File: config.mk
export PLATFORM = asap7
export DESIGN_NAME = modulo_arbitro_mux8
export DESIGN_NICKNAME = d
export VERILOG_FILES = /design/src/rtl/modulo_arbitro_mux8_pkg.sv /design/src/rtl/modulo_rr_pick8.sv /design/src/rtl/modulo_arbitro_mux8.sv
export SDC_FILE = /design/constraint.sdc
export NUM_CORES = 1
export LEC_CHECK = 0
export BUFFER_PORTS_ARGS = -buffer_cell BUFx4_ASAP7_75t_R
export CORE_MARGIN = 1
export CORE_UTILIZATION = 40
export CORNER = TC
export DETAILED_ROUTE_END_ITERATION = 10
export REMOVE_ABC_BUFFERS = 1
export SYNTH_ARGS = -nofsm -noshare
export SYNTH_HDL_FRONTEND = slang
export SYNTH_SLANG_ARGS = --single-unit
File: constraint.sdc
# times in ps, capacitances in fF
create_clock -name input_clk -period 564 [get_ports input_clk]
set_input_delay 28.2 -clock input_clk [delete_from_list [all_inputs] [get_ports input_clk]]
set_output_delay 28.2 -clock input_clk [all_outputs]
set_load 1 [all_outputs]
File: src/rtl/modulo_arbitro_mux8_pkg.sv
// rtl/modulo_arbitro_mux8_pkg.sv - shared constants, state encoding and helpers for the mux8 arbiter
package modulo_arbitro_mux8_pkg;

    localparam int NUM_CH = 8;
    localparam int SEL_W  = 3;
    localparam int CNT_W  = 8;

    typedef enum logic {
        ST_IDLE  = 1'b0,
        ST_SERVE = 1'b1
    } state_t;

    function automatic logic [NUM_CH-1:0] idx_to_onehot(input logic [SEL_W-1:0] idx);
        logic [NUM_CH-1:0] v_onehot;
        v_onehot      = '0;
        v_onehot[idx] = 1'b1;
        return v_onehot;
    endfunction

    // The shared mux routes data input 7 on select 0, so select is the inverted index.
    function automatic logic [SEL_W-1:0] idx_to_sel(input logic [SEL_W-1:0] idx);
        return ~idx;
    endfunction

endpackage

File: src/rtl/modulo_rr_pick8.sv
// rtl/modulo_rr_pick8.sv - circular priority search over 8 requests starting at ptr
module modulo_rr_pick8
    import modulo_arbitro_mux8_pkg::*;
(
    input  logic [NUM_CH-1:0] i_req,
    input  logic [SEL_W-1:0]  i_ptr,
    output logic              o_found,
    output logic [SEL_W-1:0]  o_idx
);

    logic [SEL_W-1:0] w_cand;

    // Walk from the farthest candidate back to ptr so the nearest hit wins.
    always_comb begin
        o_found = 1'b0;
        o_idx   = i_ptr;
        w_cand  = i_ptr;
        for (int k = NUM_CH - 1; k >= 0; k--) begin
            w_cand = i_ptr + SEL_W'(k);
            if (i_req[w_cand]) begin
                o_found = 1'b1;
                o_idx   = w_cand;
            end
        end
    end

endmodule

File: src/rtl/modulo_arbitro_mux8.sv
// rtl/modulo_arbitro_mux8.sv - round-robin arbiter driving the select of a shared 8:1 mux
module modulo_arbitro_mux8
    import modulo_arbitro_mux8_pkg::*;
#(
    parameter int HOLD_CYCLES = 4
)
(
    input  logic              input_clk,
    input  logic              input_reset_n,
    input  logic              input_enable,
    input  logic [NUM_CH-1:0] input_req,
    output logic [SEL_W-1:0]  out_sel,
    output logic [NUM_CH-1:0] out_grant,
    output logic [SEL_W-1:0]  out_idx,
    output logic              out_valid
);

    state_t             r_state;
    logic [SEL_W-1:0]   r_ptr;
    logic [CNT_W-1:0]   r_cnt;
    logic [SEL_W-1:0]   r_idx;
    logic [SEL_W-1:0]   r_sel;
    logic [NUM_CH-1:0]  r_grant;
    logic               r_valid;

    state_t             w_state_nxt;
    logic [SEL_W-1:0]   w_ptr_nxt;
    logic [CNT_W-1:0]   w_cnt_nxt;
    logic [SEL_W-1:0]   w_idx_nxt;
    logic [SEL_W-1:0]   w_sel_nxt;
    logic [NUM_CH-1:0]  w_grant_nxt;
    logic               w_valid_nxt;

    logic [SEL_W-1:0]   w_pick_ptr;
    logic               w_found;
    logic [SEL_W-1:0]   w_pick_idx;
    logic               w_hold_done;
    logic               w_release;
    logic               w_grant_ok;

    // On release the search restarts just past the channel being let go.
    assign w_pick_ptr  = (r_state == ST_SERVE) ? r_idx + SEL_W'(1) : r_ptr;
    assign w_hold_done = (r_cnt == CNT_W'(HOLD_CYCLES));
    assign w_release   = (r_state == ST_SERVE) &&
                         (!input_req[r_idx] || w_hold_done || !input_enable);
    assign w_grant_ok  = input_enable && w_found;

    modulo_rr_pick8 u_pick (
        .i_req   (input_req),
        .i_ptr   (w_pick_ptr),
        .o_found (w_found),
        .o_idx   (w_pick_idx)
    );

    always_ff @(posedge input_clk or negedge input_reset_n) begin
        if (!input_reset_n) begin
            r_state <= ST_IDLE;
        end else begin
            r_state <= w_state_nxt;
        end
    end

    always_comb begin
        w_state_nxt = r_state;
        case (r_state)
            ST_IDLE: begin
                if (w_grant_ok) begin
                    w_state_nxt = ST_SERVE;
                end
            end
            ST_SERVE: begin
                if (w_release && !w_grant_ok) begin
                    w_state_nxt = ST_IDLE;
                end
            end
            default: w_state_nxt = ST_IDLE;
        endcase
    end

    always_comb begin
        w_ptr_nxt   = r_ptr;
        w_cnt_nxt   = r_cnt;
        w_idx_nxt   = r_idx;
        w_sel_nxt   = r_sel;
        w_grant_nxt = r_grant;
        w_valid_nxt = r_valid;
        case (r_state)
            ST_IDLE: begin
                if (w_grant_ok) begin
                    w_idx_nxt   = w_pick_idx;
                    w_sel_nxt   = idx_to_sel(w_pick_idx);
                    w_grant_nxt = idx_to_onehot(w_pick_idx);
                    w_valid_nxt = 1'b1;
                    w_cnt_nxt   = CNT_W'(1);
                end
            end
            ST_SERVE: begin
                if (!w_release) begin
                    w_cnt_nxt = r_cnt + CNT_W'(1);
                end else begin
                    w_ptr_nxt = w_pick_ptr;
                    if (w_grant_ok) begin
                        w_idx_nxt   = w_pick_idx;
                        w_sel_nxt   = idx_to_sel(w_pick_idx);
                        w_grant_nxt = idx_to_onehot(w_pick_idx);
                        w_cnt_nxt   = CNT_W'(1);
                    end else begin
                        // Index and select are left on the last channel while idle.
                        w_grant_nxt = '0;
                        w_valid_nxt = 1'b0;
                        w_cnt_nxt   = '0;
                    end
                end
            end
            default: begin
                w_grant_nxt = '0;
                w_valid_nxt = 1'b0;
            end
        endcase
    end

    always_ff @(posedge input_clk or negedge input_reset_n) begin
        if (!input_reset_n) begin
            r_ptr   <= '0;
            r_cnt   <= '0;
            r_idx   <= '0;
            r_sel   <= idx_to_sel('0);
            r_grant <= '0;
            r_valid <= 1'b0;
        end else begin
            r_ptr   <= w_ptr_nxt;
            r_cnt   <= w_cnt_nxt;
            r_idx   <= w_idx_nxt;
            r_sel   <= w_sel_nxt;
            r_grant <= w_grant_nxt;
            r_valid <= w_valid_nxt;
        end
    end

    assign out_sel   = r_sel;
    assign out_grant = r_grant;
    assign out_idx   = r_idx;
    assign out_valid = r_valid;

endmodule

# ---- Word-level counts from Yosys, hierarchy flattened
# Index checks and enable logic that the tools add are counted.
dict set report classes {
  add_sub_neg 9
  order_cmp 11
  eq_ne 4
  muxes 58
  bitwise_logic 2
  n_reduce_logical 12
}
# operator n
set op_table {}
lappend op_table {{3-bit by 4-bit < comparator with 1-bit output (second input constant)} 10}
lappend op_table {{8-bit 2-to-1 mux} 5}
lappend op_table {{3-bit 2-to-1 mux} 13}
lappend op_table {{8-bit one-hot mux with 2 select lines} 2}
lappend op_table {{1-bit binary-select mux with 3-bit select} 9}
lappend op_table {{1-bit 2-to-1 mux} 24}
lappend op_table {{3-bit adder (second input constant)} 4}
lappend op_table {{3-bit one-hot mux with 2 select lines} 2}
lappend op_table {{8-bit by 1-bit adder with 8-bit output (second input constant)} 1}
lappend op_table {{8-bit by 3-bit equality test with 1-bit output (second input constant)} 1}
lappend op_table {{3-bit by 1-bit adder with 3-bit output (second input constant)} 2}
lappend op_table {{3-bit by 2-bit adder with 3-bit output (second input constant)} 2}
lappend op_table {{1-bit logical AND} 4}
lappend op_table {{2-bit != test (second input constant)} 2}
lappend op_table {{1-bit one-hot mux with 2 select lines} 2}
lappend op_table {{2-bit AND reduction} 2}
lappend op_table {{1-bit demux with 3-bit select} 1}
lappend op_table {{3-bit by 1-bit greater-or-equal comparator with 1-bit output (second input constant)} 1}
lappend op_table {{1-bit zero test} 3}
lappend op_table {{3-bit NOT} 1}
lappend op_table {{3-bit AND reduction} 1}
lappend op_table {{1-bit logical OR} 2}
lappend op_table {{2-bit by 1-bit != test with 1-bit output (second input constant)} 1}
lappend op_table {{1-bit NOT} 1}
dict set report word_totals {
  regBits 27
  in_bits 11
}

# ---- Longest topological paths before layout
# Gate-level depths: netlist of run 1.
dict set report logic_depth {
  depth_word 20
  mapped_depth 13
  ltp_nobuf 10
}

# ---- By module
# Synthesis of run 1 repeated with hierarchy kept, for this count alone.
dict set report unflattened {
  cells_unflattened 308
  area_unflattened_um2 37.252
}
# mod instances cells_each area_each_um2
set modules_own_cells {}
lappend modules_own_cells {modulo_arbitro_mux8 1 167 23.066}
lappend modules_own_cells {modulo_rr_pick8 1 141 14.186}

==> results of run 1 <==
==> flip-flops by register name, summed over array words and instances (netlist names) <==
name	cells
out_idx	3
out_valid	1
r_ptr	3
out_grant	8
r_cnt	8
r_state	1
out_sel	3
==> cell usage in the layout, fill, tap and decap left out, drive strengths merged, types with 17 or more instances in the layout <==
cell and instances:
BUF 37, INV 32, DFFASRHQN 27, TIEHI 27
OA21 22, NAND2 22, OR3 22, AO21 21
OA211 21, AND3 20, AND2 17
==> final timing paths <==
path,from,to
max,r_state,r_cnt[3]
min,input_reset_n,out_sel[1]
max reg2reg,r_state,r_cnt[3]
min reg2reg,out_sel[2],out_sel[2]
max in group asynchronous,input_reset_n,out_grant[4]
min in group input_clk,input_enable,r_state
==> logic make-up after synthesis <==
logic type / Yosys count
flip-flops: 27
AO/OA/AOI/OAI: 109
XOR/XNOR: 4
adder cells (fa/ha/maj): 1
other: 1
buffers and inverters: 45
AND/OR/NAND/NOR: 122
==> routing by layer <==
layer	track usage (%)	share of wire (%)	up-vias
M7	0	0	-
M6	0	0	0
M5	0.542	0.92	0
M4	1.72	11	12
M3	15.0	47	208
M2	19.6	41	1744
M1	-	-	1198
==> Yosys cell counts, types with 2 or more instances <==
library cell             instances  area (µm²)
AO22x1_ASAP7_75t_R               3       0.394
OA211x2_ASAP7_75t_R             21        2.45
BUFx6f_ASAP7_75t_R               4       0.583
BUFx2_ASAP7_75t_R                5       0.365
OAI22x1_ASAP7_75t_R              9        1.31
INVx1_ASAP7_75t_R               30        1.31
AOI221x1_ASAP7_75t_R             3       0.612
AO221x1_ASAP7_75t_R              3       0.437
AND2x2_ASAP7_75t_R              16        1.40
OAI21x1_ASAP7_75t_R             14        1.63
NAND2x1_ASAP7_75t_R             21        1.84
OR4x1_ASAP7_75t_R               10        1.02
AND5x1_ASAP7_75t_R               2       0.233
AOI21x1_ASAP7_75t_R              6       0.700
DFFASRHQNx1_ASAP7_75t_R         27        10.2
AO21x1_ASAP7_75t_R              21        1.84
OA21x2_ASAP7_75t_R              22        2.25
AND3x1_ASAP7_75t_R              19        1.66
OR2x2_ASAP7_75t_R                9       0.787
AO211x2_ASAP7_75t_R              2       0.467
NOR2x1_ASAP7_75t_R               9       0.787
XOR2x2_ASAP7_75t_R               2       0.321
AND4x1_ASAP7_75t_R               4       0.408
OR3x1_ASAP7_75t_R               21        1.84
NOR3x1_ASAP7_75t_R               3       0.481
BUFx3_ASAP7_75t_R                5       0.437
==> layout make-up <==
class	count	area, µm²
fillers	515	51.1
multi-input cells	236	25.4
flip-flops and latches	27	10.2
repair buffers	34	3.28
well taps	72	2.10
inverters	31	1.37
tie cells	27	1.18
clock buffers	3	0.219
clock inverters	1	0.0875
==> power breakdown <==
group / leakage, µW / internal, µW / switching, µW
registers: 0.00435 / 67.8 / 19.9
logic: 0.0257 / 230 / 271
clock network: 0.000307 / 6.46 / 17.6
==> through the flow <==
step / util [%] / hold WS (ps) / setup WS [ps]
after global placement: 45.5 / 43.9 / 54.6
after floorplan: - / 1.53 / 40.5
after CTS: 46.2 / 10.3 / 46.0
final: 46.2 / 11.4 / 44.0
after global routing: 46.2 / 7.91 / 32.0
after detailed placement: 45.5 / 44.2 / 52.4
==> critical path, stage by stage, from the launching register on <==
cell	delay, ps
DFFASRHQNx1_ASAP7_75t_R	97
BUFx3_ASAP7_75t_R	38
OR2x2_ASAP7_75t_R	39
AND3x1_ASAP7_75t_R	34
OR3x1_ASAP7_75t_R	40
OA211x2_ASAP7_75t_R	44
OR4x1_ASAP7_75t_R	46
OR4x1_ASAP7_75t_R	50
AO21x1_ASAP7_75t_R	47
AND3x1_ASAP7_75t_R	28
XOR2x2_ASAP7_75t_R	27
NOR2x1_ASAP7_75t_R	10
==> timing repair <==
action                                 CTS  global route
hold buffers                             4             0
resized for setup                        0             0
endpoints found under the hold margin   27             0
==> impl_summary.md, run 1 <==
Run status
The flow ran to the end, and the final reports show no timing, DRC or antenna violations.

Global routing
The first global-routing pass estimated about 1.4 mm of wire. The final global-route overflow total is 0. The total routing usage reported by global routing is between 7 and 8%. The number of global-route vias before repair came to between 2000 and 3000. Entering global routing, the biggest net connects 25 pins.

STA
For the final database, setup skew stands at 6.46 ps. The worst path needs 520 ps of the cycle, external delays included. The final critical path takes up 92.2% of the cycle. The total negative setup slack is 0 ps. Measured against its own limit, the worst slew margin works out to 65.2%.

The actual slew at the worst max-slew pin is between 100 and 150 ps. The number of max-slew violations in the final report is 0. The fmax is between 1500 and 2000 MHz. Setup repair after global routing left no endpoint under its margin.

The final number of hold-violating endpoints is 0. The number of endpoints failing setup at the final stage is 0.

Cells and area
From synthesis to final layout, the design area changed by 14.1%. The fraction of final layout cells with drive strength greater than 1 is about a third. 0 antenna diodes ended up in the layout. The final layout contains around 370 nets. Once layout is done, the placed cells without fillers occupy approximately 44 µm². The filler-free cell count of the finished design is 431.

Placement
In this run the cell area measured after placement is approximately 43 µm². The detailed placer's ending HPWL is 689 µm. The routability congestion estimate is around 0.57. In this run the tool buffered the top-level ports with 25 buffer cells. The number of placed instances, taps included, is roughly 420.

Setup path
The critical path is of the reg2reg type. At the worst endpoint, the required time is between 600 and 700 ps. The biggest fanout along the worst timing path is 11. The critical path endpoint category is a flop. Data arrives at the worst endpoint at between 500 and 600 ps. The setup slack of the worst register-to-register path is approximately 44 ps. The startpoint type of the worst setup path is a flop.

The worst reg2reg path depth is 11.

Routing
After the first detailed-routing iteration, the DRC count stood at around 110. The count of nets left with antenna violations after detail routing is 0. The first detailed-routing pass ran for 4 iterations. The final layout contains routed wiring with a total length of just under 900 µm. The M2 wire length is ~360 µm. After detailed routing, the average wire length per cell comes to ~2 µm. The routed layout has roughly 3200 vias. Using the TritonRoute via totals, the vias-per-cell ratio works out to 7.34. The DRC violation count after routing is 0. Detailed routing placed a total of between 90 and 100 µm of wire on M4.

Detailed routing placed a total of 413 µm of wire on M3.

Synth
The number of synthesized register bits is 27. The synthesized netlist devotes between 30% and 40% of its cell area to compound gates. After Yosys synthesis, full adders, half adders and majority gates account for less than 1% of the synthesized area.

The part of the Yosys area used for sequential elements is 26.6%. For this run, the leading register cell type out of synthesis is DFFASRHQNx1_ASAP7_75t_R. The gate count after technology mapping is about 310. The number of distinct library cells after synthesis is 44. The warning count from the yosys run is 1. Of the total synthesized cell area, the portion taken by XOR and XNOR cells is ~1.7%. The total standard cell area after synthesis is between 30 and 40 µm². The proportion of synthesized flip-flops having asynchronous set or reset is 100%.

The post-synthesis area per instance is between 0.1 and 0.15 µm². The synthesized netlist devotes between 30% and 40% of its cell area to simple gates. The main combinational cell family by area after synthesis is compound AO/OA/AOI/OAI gates.

CTS
The number of buffers created by CTS is 3. The clock passes through at most 2 buffers. The H-tree depth is 1.

In this run the clock root is driven by a BUFx2_ASAP7_75t_R. At the later pin of the worst-skew pair, clock insertion delay measures between 50 and 60 ps. The number of clock sinks is 27.

The number of setup buffers added after CTS is 0. TritonCTS built the clock tree. The clock transition at the registers of the reported paths is between 40 and 50 ps.

Floorplanning
The total core area is between 90 and 100 µm². During I/O placement, the number of pins put on the boundary was 26. The floorplan row count is 36. The die covers approximately 140 µm². The floorplan step set the die height to about 12 µm. For this configuration, the core starts out at a cell density of around two fifths. The die is 11.8 µm wide.

Worst hold path
In this run the worst hold path is classified as in2async.

Job
Across the run, the number of max-cap violations was 0.

Power and ir drop
The maximum VDD drop is 4.29 mV. The analysis attributes to cell leakage a power of between 0.03 and 0.04 µW. For this design the ratio of total power to cell area is approximately 14000 nW/µm². The total chip power is 612 µW.
Power figures use the tool's default switching activity.
==> run 2, diff against run 1 <==
--- a/config.mk
+++ b/config.mk
@@ -10,6 +10,7 @@
 export CORE_UTILIZATION = 40
 export CORNER = TC
 export DETAILED_ROUTE_END_ITERATION = 10
+export PLACE_DENSITY = 0.68
 export REMOVE_ABC_BUFFERS = 1
 export SYNTH_ARGS = -nofsm -noshare
 export SYNTH_HDL_FRONTEND = slang
==> run 2 against run 1 <==
- combinational power about the same
- via count shrank 1.0%
- non-clock buffer count up 1
- critical path depth is 1 lower
- routed wire length is 2.4% lower
- worst hold slack worse by 3.2 ps
- maximum frequency is 1.4% higher
- final area rose by 0.20%
- total power increased by 0.31%
- register-to-register slack improved by 7 ps
- clock-buffer cell count stayed put
- critical endpoint is now out_grant[0]
- largest power group unchanged
- highest routed layer unchanged
==> impl_summary.md, run 2 (same netlist as run 1, synthesis figures left out) <==
Run status
The flow ran to the end, and the final reports show no timing, DRC or antenna violations.

Routing
The first detailed-routing pass took 4 iterations. The count of routing violations after the opening detailed-route iteration is between 100 and 150. The ratio of routed vias to standard cells is about 7.2. After detailed routing, the total wire length is around 850 µm.

After detailed routing, the average wire length per cell comes to between 1.5 and 2 µm. The vias after detailed routing is between 3000 and 4000. After detailed routing, the number of remaining DRC violations is 0. In this run the remaining antenna-violating nets after routing total 0.

CTS
TritonCTS created 3 clock buffers. No sink is reached through more buffers than the 2 on the longest clock path. CTS built an H-tree with a depth of 1. Hold repair after CTS inserted 4 buffers.

Clock latency on the worst-skew pair, taken at its later pin, is 54 ps. The number of gates resized after CTS was 0. The number of setup buffers added after CTS is 0. Clock-pin slew was measured on the worst setup and hold paths at roughly 51 ps. The clock tree root driver cell is BUFx2_ASAP7_75t_R.

The CTS tree is done. The number of clock sinks is 27.

Worst hold path
The class of the worst hold path is in2async.

Cells and area
The fraction of final layout cells with drive strength greater than 1 is about a third. After filler insertion, the fill cell instance count of the layout stands at between 500 and 600. The number of nets in the layout is between 300 and 400.

The synthesis-to-finish area growth is 14.4%. In the layout the commonest cells are INVx1_ASAP7_75t_R (30), DFFASRHQNx1_ASAP7_75t_R (27), TIEHIx1_ASAP7_75t_R (27). 0 antenna diodes ended up in the layout.

The most common cell after layout, fill and taps aside is INVx1_ASAP7_75t_R.

Power and ir drop
The maximum VDD drop is 3.40 mV. The power density normalized to cell area is ~14000 nW/µm². The leakage dissipation is approximately 0.030 µW.

Setup path
The data arrival time of the critical path is 548 ps. The worst register-to-register path has a setup slack of between 50 and 60 ps. At the worst endpoint, the required time is ~600 ps.

The most frequent cell on the critical path is OA211x2_ASAP7_75t_R. The critical path endpoint category is a flop. In this design, the largest share of critical-path delay is due to compound AO/OA/AOI/OAI gates. The type of the worst setup path is reg2reg.

The cell at the slowest stage of the critical path is DFFASRHQNx1_ASAP7_75t_R. The buffering stage count on the worst path with inverters included is 0. The biggest fanout along the worst timing path is 12.

The peak per-stage delay on the critical path is approximately 100 ps. The worst setup path is launched from a flop. Walking the worst path, the cells encountered are XNOR2x1, AO21x1, OR3x1, OA211x2, OR2x2, OA211x2, OA211x2, OR5x1, OR2x2, OAI22x1. The critical register-to-register path startpoint is out_idx[0]. The worst register-to-register path ends at out_grant[0].

Counting cells, the worst reg-to-reg path comes to 10.

Floorplanning
The chip width is between 10 and 15 µm. The initial utilization of the core area, before any placement, comes to about two fifths. The floorplan step set the die height to approximately 12 µm. The floorplan row count is 36. The total I/O pin count is 26. The core region is roughly 95 µm². The die outline area is approximately 140 µm².

Job
The tool flagged a number of max-cap violations equal to 0.

Global routing
Global routing used 7.53% of the available tracks. The wire length of the first global-routing pass is about 1.4 mm. The number of global-route vias before repair came to about 2700.

Summed over all layers, the global routing overflow is 0. Entering global routing, the biggest net connects 25 pins.

STA
The final critical path takes up 90.9% of the cycle. The fmax is 1950 MHz. The final setup skew is 6.70 ps.

Setup repair after global routing left no endpoint under its margin. The actual slew at the worst max-slew pin is roughly 110 ps. The normalized max-slew margin is between 60% and 70%.

The post-layout minimum cycle time is around 510 ps. The tightest hold path in the finished design has a slack of roughly 8.2 ps. Setup violations remaining at the end of the flow were counted as 0.

The total negative setup slack is 0 ps. The number of max-slew violations in the final report is 0. The final number of hold-violating endpoints is 0.

Placement
Input and output buffers added on the ports amount to 25. The wire-length estimate of the detail-placed layout is slightly below 700 µm. The routability congestion estimate is 0.586.
run 2: cell types whose count changed in the layout (fill, tap and decap cells not counted):
cell and change:
BUFx3_ASAP7_75t_R +1
run 2: layer usage:
metal | global-route usage [%] | routed length, µm | vias up
M7 | 0 | 0 | -
M6 | 0 | 0 | 0
M5 | 0.904 | 15 | 0
M4 | 1.51 | 80 | 18
M3 | 15.2 | 422 | 224
M2 | 18.8 | 333 | 1688
M1 | - | - | 1200
run 2: where the power goes:
part           leakage [µW]  total [µW]  switching (µW)  internal (µW)
Combinational        0.0258         503             271            231
Sequential          0.00435        86.6            18.8           67.8
Clock              0.000307        24.8            18.4           6.47
run 2: worst max path at each step:
stage | start | to | slack, ps | cells past startpoint
after floorplan | r_state | out_grant[2] | 40 | 10
after global placement | r_state | out_grant[0] | 68 | 11
after detailed placement | out_idx[0] | out_grant[0] | 59 | 10
after CTS | out_idx[0] | out_grant[0] | 55 | 10
after global routing | r_state | out_grant[0] | 40 | 11
final | out_idx[0] | out_grant[0] | 51 | 10
run 2: per-stage QoR:
stage | std cells | util (%) | setup slack (ps) | cell area (µm²) | total power [µW]
floorplan | 321 | - | 40.5 | 38.2 | 509
global placement | 424 | 45.6 | 67.8 | 43.4 | 582
detailed placement | 424 | 45.6 | 59.0 | 43.4 | 586
CTS | 432 | 46.3 | 54.9 | 44.0 | 610
global route | 432 | 46.3 | 39.7 | 44.0 | 637
finish | 432 | 46.3 | 51.2 | 44.0 | 614
run 2: tightest hold or removal path, delay by kind of cell:
kind	cells	cell delay (ps)
buffers and inverters	4	70
run 2: layout make-up:
| cell class | count | area [µm²] | area share (%) |
|---|---|---|---|
| multi-input cells | 236 | 25.4 | 57.8 |
| flip-flops and latches | 27 | 10.2 | 23.3 |
| repair buffers | 35 | 3.37 | 7.66 |
| well taps | 72 | 2.10 | 4.78 |
| inverters | 31 | 1.37 | 3.12 |
| tie cells | 27 | 1.18 | 2.69 |
| clock buffers | 3 | 0.219 | 0.498 |
| clock inverters | 1 | 0.0875 | 0.199 |
==> run 3, diff against run 2 <==
--- a/config.mk
+++ b/config.mk
@@ -5,7 +5,8 @@
 export SDC_FILE = /design/constraint.sdc
 export NUM_CORES = 1
 export LEC_CHECK = 0
-export BUFFER_PORTS_ARGS = -buffer_cell BUFx4_ASAP7_75t_R
+export BUFFER_PORTS_ARGS = -buffer_cell BUFx2_ASAP7_75t_R
+export CORE_ASPECT_RATIO = 0.9
 export CORE_MARGIN = 1
 export CORE_UTILIZATION = 40
 export CORNER = TC
==> run 3 against run 2 <==
- the flow now finishes with violations (hold timing)
- combinational power shrank 2%
- non-clock buffer count shrank 4
- sequential share of layout area grew 0.63 points
- sequential power grew 2%
- first-iteration DRC count grew 16%
- critical path type unchanged
- critical endpoint is now out_grant[2]
- via count grew 0.16%
- worst setup slack lost 21 ps
- utilization shrank 0.82 points
- flip-flop and latch count is the same
- critical path depth is the same
- final cell count shrank 1.9%
==> impl_summary.md, run 3 (same netlist as run 1, synthesis figures left out) <==
Run status
The run finished, with violations left. The checks that failed: hold timing.

STA
The share of the clock period used by the worst path is roughly 95%. The final number of hold-violating endpoints is 1. Setup violations remaining at the end of the flow were counted as 0. The worst hold slack is -0.0115 ps.

Setup repair after global routing left no endpoint under its margin. The fmax is 1870 MHz. For the pin with the worst max-slew slack, the measured transition is between 100 and 150 ps. The normalized max-slew margin is around 61%.

The post-layout minimum cycle time is 534 ps. Clock skew on the completed layout was measured at between 6 and 7 ps. The number of max-slew violations in the final report is 0. The post-layout worst setup margin is 29.7 ps. The total negative setup slack is 0 ps.

Global routing
Global routing used about 15% of the available M3 tracks. Global routing consumed, on the M4 layer, under 10% of the routing resources. Global routing used approximately 7.5% of the available tracks.

The number of global-route vias before repair is between 2000 and 3000. The final global-route overflow total is 0. The first global-routing pass estimated ~1.4 mm of wire. The largest net degree at the start of global routing is 28. The fraction of M2 tracks used by global routing is between 10% and 20%. The global routing stage identified its most utilized layer as M2.

CTS
In this run the post-CTS setup repair buffer count came out at 0. The quantity of gates resized following cts is 0. The clock drives 27 sinks. The clock latency reported for the late side of the worst-skew pair is 54 ps. The cell sitting at the root of the clock tree is a BUFx2_ASAP7_75t_R.

The number of buffers created by CTS is 3. The clock transition at the registers of the reported paths is around 49 ps. The CTS tree is done. The hold buffer count at CTS is 1. The number of buffers on the longest clock path is 2. The H-tree depth is 1.

Setup path
In this run the worst setup path begins at r_state. The data arrival time of the critical path is between 500 and 600 ps. The critical path endpoint category is a flop. The worst endpoint required time is 599 ps.

The startpoint type of the worst setup path is a flop. The startpoint identified for the worst register-to-register timing path is r_state. The worst setup path is of the reg2reg kind. The biggest fanout along the worst timing path is 13.

Routing
Using the TritonRoute via totals, the vias-per-cell ratio works out to 7.39. The final layout contains routed wiring with a total length of 853 µm. The detail route stage leaves a number of antenna-violating nets equal to 0. The vias after detailed routing is between 3000 and 4000. For this run, the detailed router's first-pass iteration total came to 4. The first routing iteration left around 120 violations.

The DRC violation count after routing is 0. After detailed routing, the average wire length per cell comes to 2.01 µm.

Cells and area
The most common cell after layout, fill and taps aside is INVx1_ASAP7_75t_R. The repair_antennas step left the layout with diodes totalling 0. In the final layout, the share of cells above drive strength 1 is 33.4%. The number of nets in the layout is around 370.

The synthesis-to-finish area growth is 11.4%. The count of cells in the finished layout, fillers not included, comes to between 400 and 500. In the layout the commonest cells are INVx1_ASAP7_75t_R (30), BUFx2_ASAP7_75t_R (29), DFFASRHQNx1_ASAP7_75t_R (27), TIEHIx1_ASAP7_75t_R (27), OA21x2_ASAP7_75t_R (22).

The fill cell instance count of the final layout is 501.

Power and ir drop
IR analysis of the VDD net gives a maximum drop of 3.72 mV. The power density normalized to cell area is roughly 14000 nW/µm². In this run the static leakage power is 0.0286 µW.

Floorplanning
The chip width is about 12 µm. 26 I/O pins were placed. The die covers roughly 140 µm².

The starting utilization of the core area is 40.8%. After floorplanning, the core was divided into 34 placement rows. The total core area is around 94 µm². The vertical die dimension is about 11 µm.

Placement
Before CTS, the worst setup slack after placement is between 30 and 40 ps. In this run, placement finished with an instance count of ~420. The routability congestion estimate is roughly 0.62. The number of buffers inserted by port buffering is 25.

The HPWL after detailed placement is 691 µm.

Job
Across the run, the number of max-cap violations was 0.

Worst hold path
The class of the worst hold path is in2async.
## run 3: cell types whose count changed in the layout (fill, tap and decap cells not counted)
cell	change
BUFx4_ASAP7_75t_R	-25
BUFx2_ASAP7_75t_R	+22
BUFx3_ASAP7_75t_R	-1
## run 3: layout make-up
cell class	instances	area, µm²	share of cell area [%]
Timing Repair Buffer	31	2.33	5.45
Clock inverter	1	0.0875	0.204
Multi-Input combinational cell	236	25.4	59.3
Sequential cell	27	10.2	23.9
Tie cell	27	1.18	2.76
Tap cell	68	1.98	4.63
Clock buffer	3	0.219	0.511
Inverter	31	1.37	3.20
## run 3: report_power, final
| group | internal, µW | switching [µW] | leakage (µW) |
|---|---|---|---|
| clock | 6.47 | 18.4 | 0.000307 |
| combinational | 224 | 270 | 0.0240 |
| sequential | 67.8 | 20.3 | 0.00435 |
| total | 299 | 309 | 0.0286 |
## run 3: worst max-delay path, stage by stage, from the launching register on
cell and delay [ps]:
DFFASRHQNx1_ASAP7_75t_R 111, NAND2x1_ASAP7_75t_R 72, AND3x1_ASAP7_75t_R 48, OR3x1_ASAP7_75t_R 29, AND4x1_ASAP7_75t_R 45, NOR2x2_ASAP7_75t_R 22
OA211x2_ASAP7_75t_R 42, OA211x2_ASAP7_75t_R 35, OR5x1_ASAP7_75t_R 58, OR2x2_ASAP7_75t_R 33, OAI22x1_ASAP7_75t_R 16
## run 3: final timing paths
kind	end	slack [ps]	cells after the start
worst max-delay path	out_grant[2]	30	10
min in group input_clk	r_state	15	3
worst max register to register	out_grant[2]	30	10
worst min register to register	out_grant[4]	55	1
worst min-delay path	r_cnt[7]	-0.01	2
max in group asynchronous	out_sel[1]	500	2
## run 3: layer usage
layer | share of wire (%) | vias to the layer above | wire length (µm)
M4 | 9.5 | 11 | 81
M7 | 0 | - | 0
M3 | 49 | 194 | 416
M6 | 0 | 0 | 0
M2 | 41 | 1737 | 346
M1 | - | 1193 | -
M5 | 0.94 | 0 | 8
## run 3: stage by stage
stage	utilization [%]	hold WS [ps]	cell area [µm²]	total power (µW)
floorplan	-	1.53	38.2	509
global placement	45.0	51.4	42.4	580
detailed placement	45.0	52.6	42.4	580
CTS	45.4	1.16	42.8	605
global route	45.4	1.75	42.8	631
finish	45.4	-0.0115	42.8	608
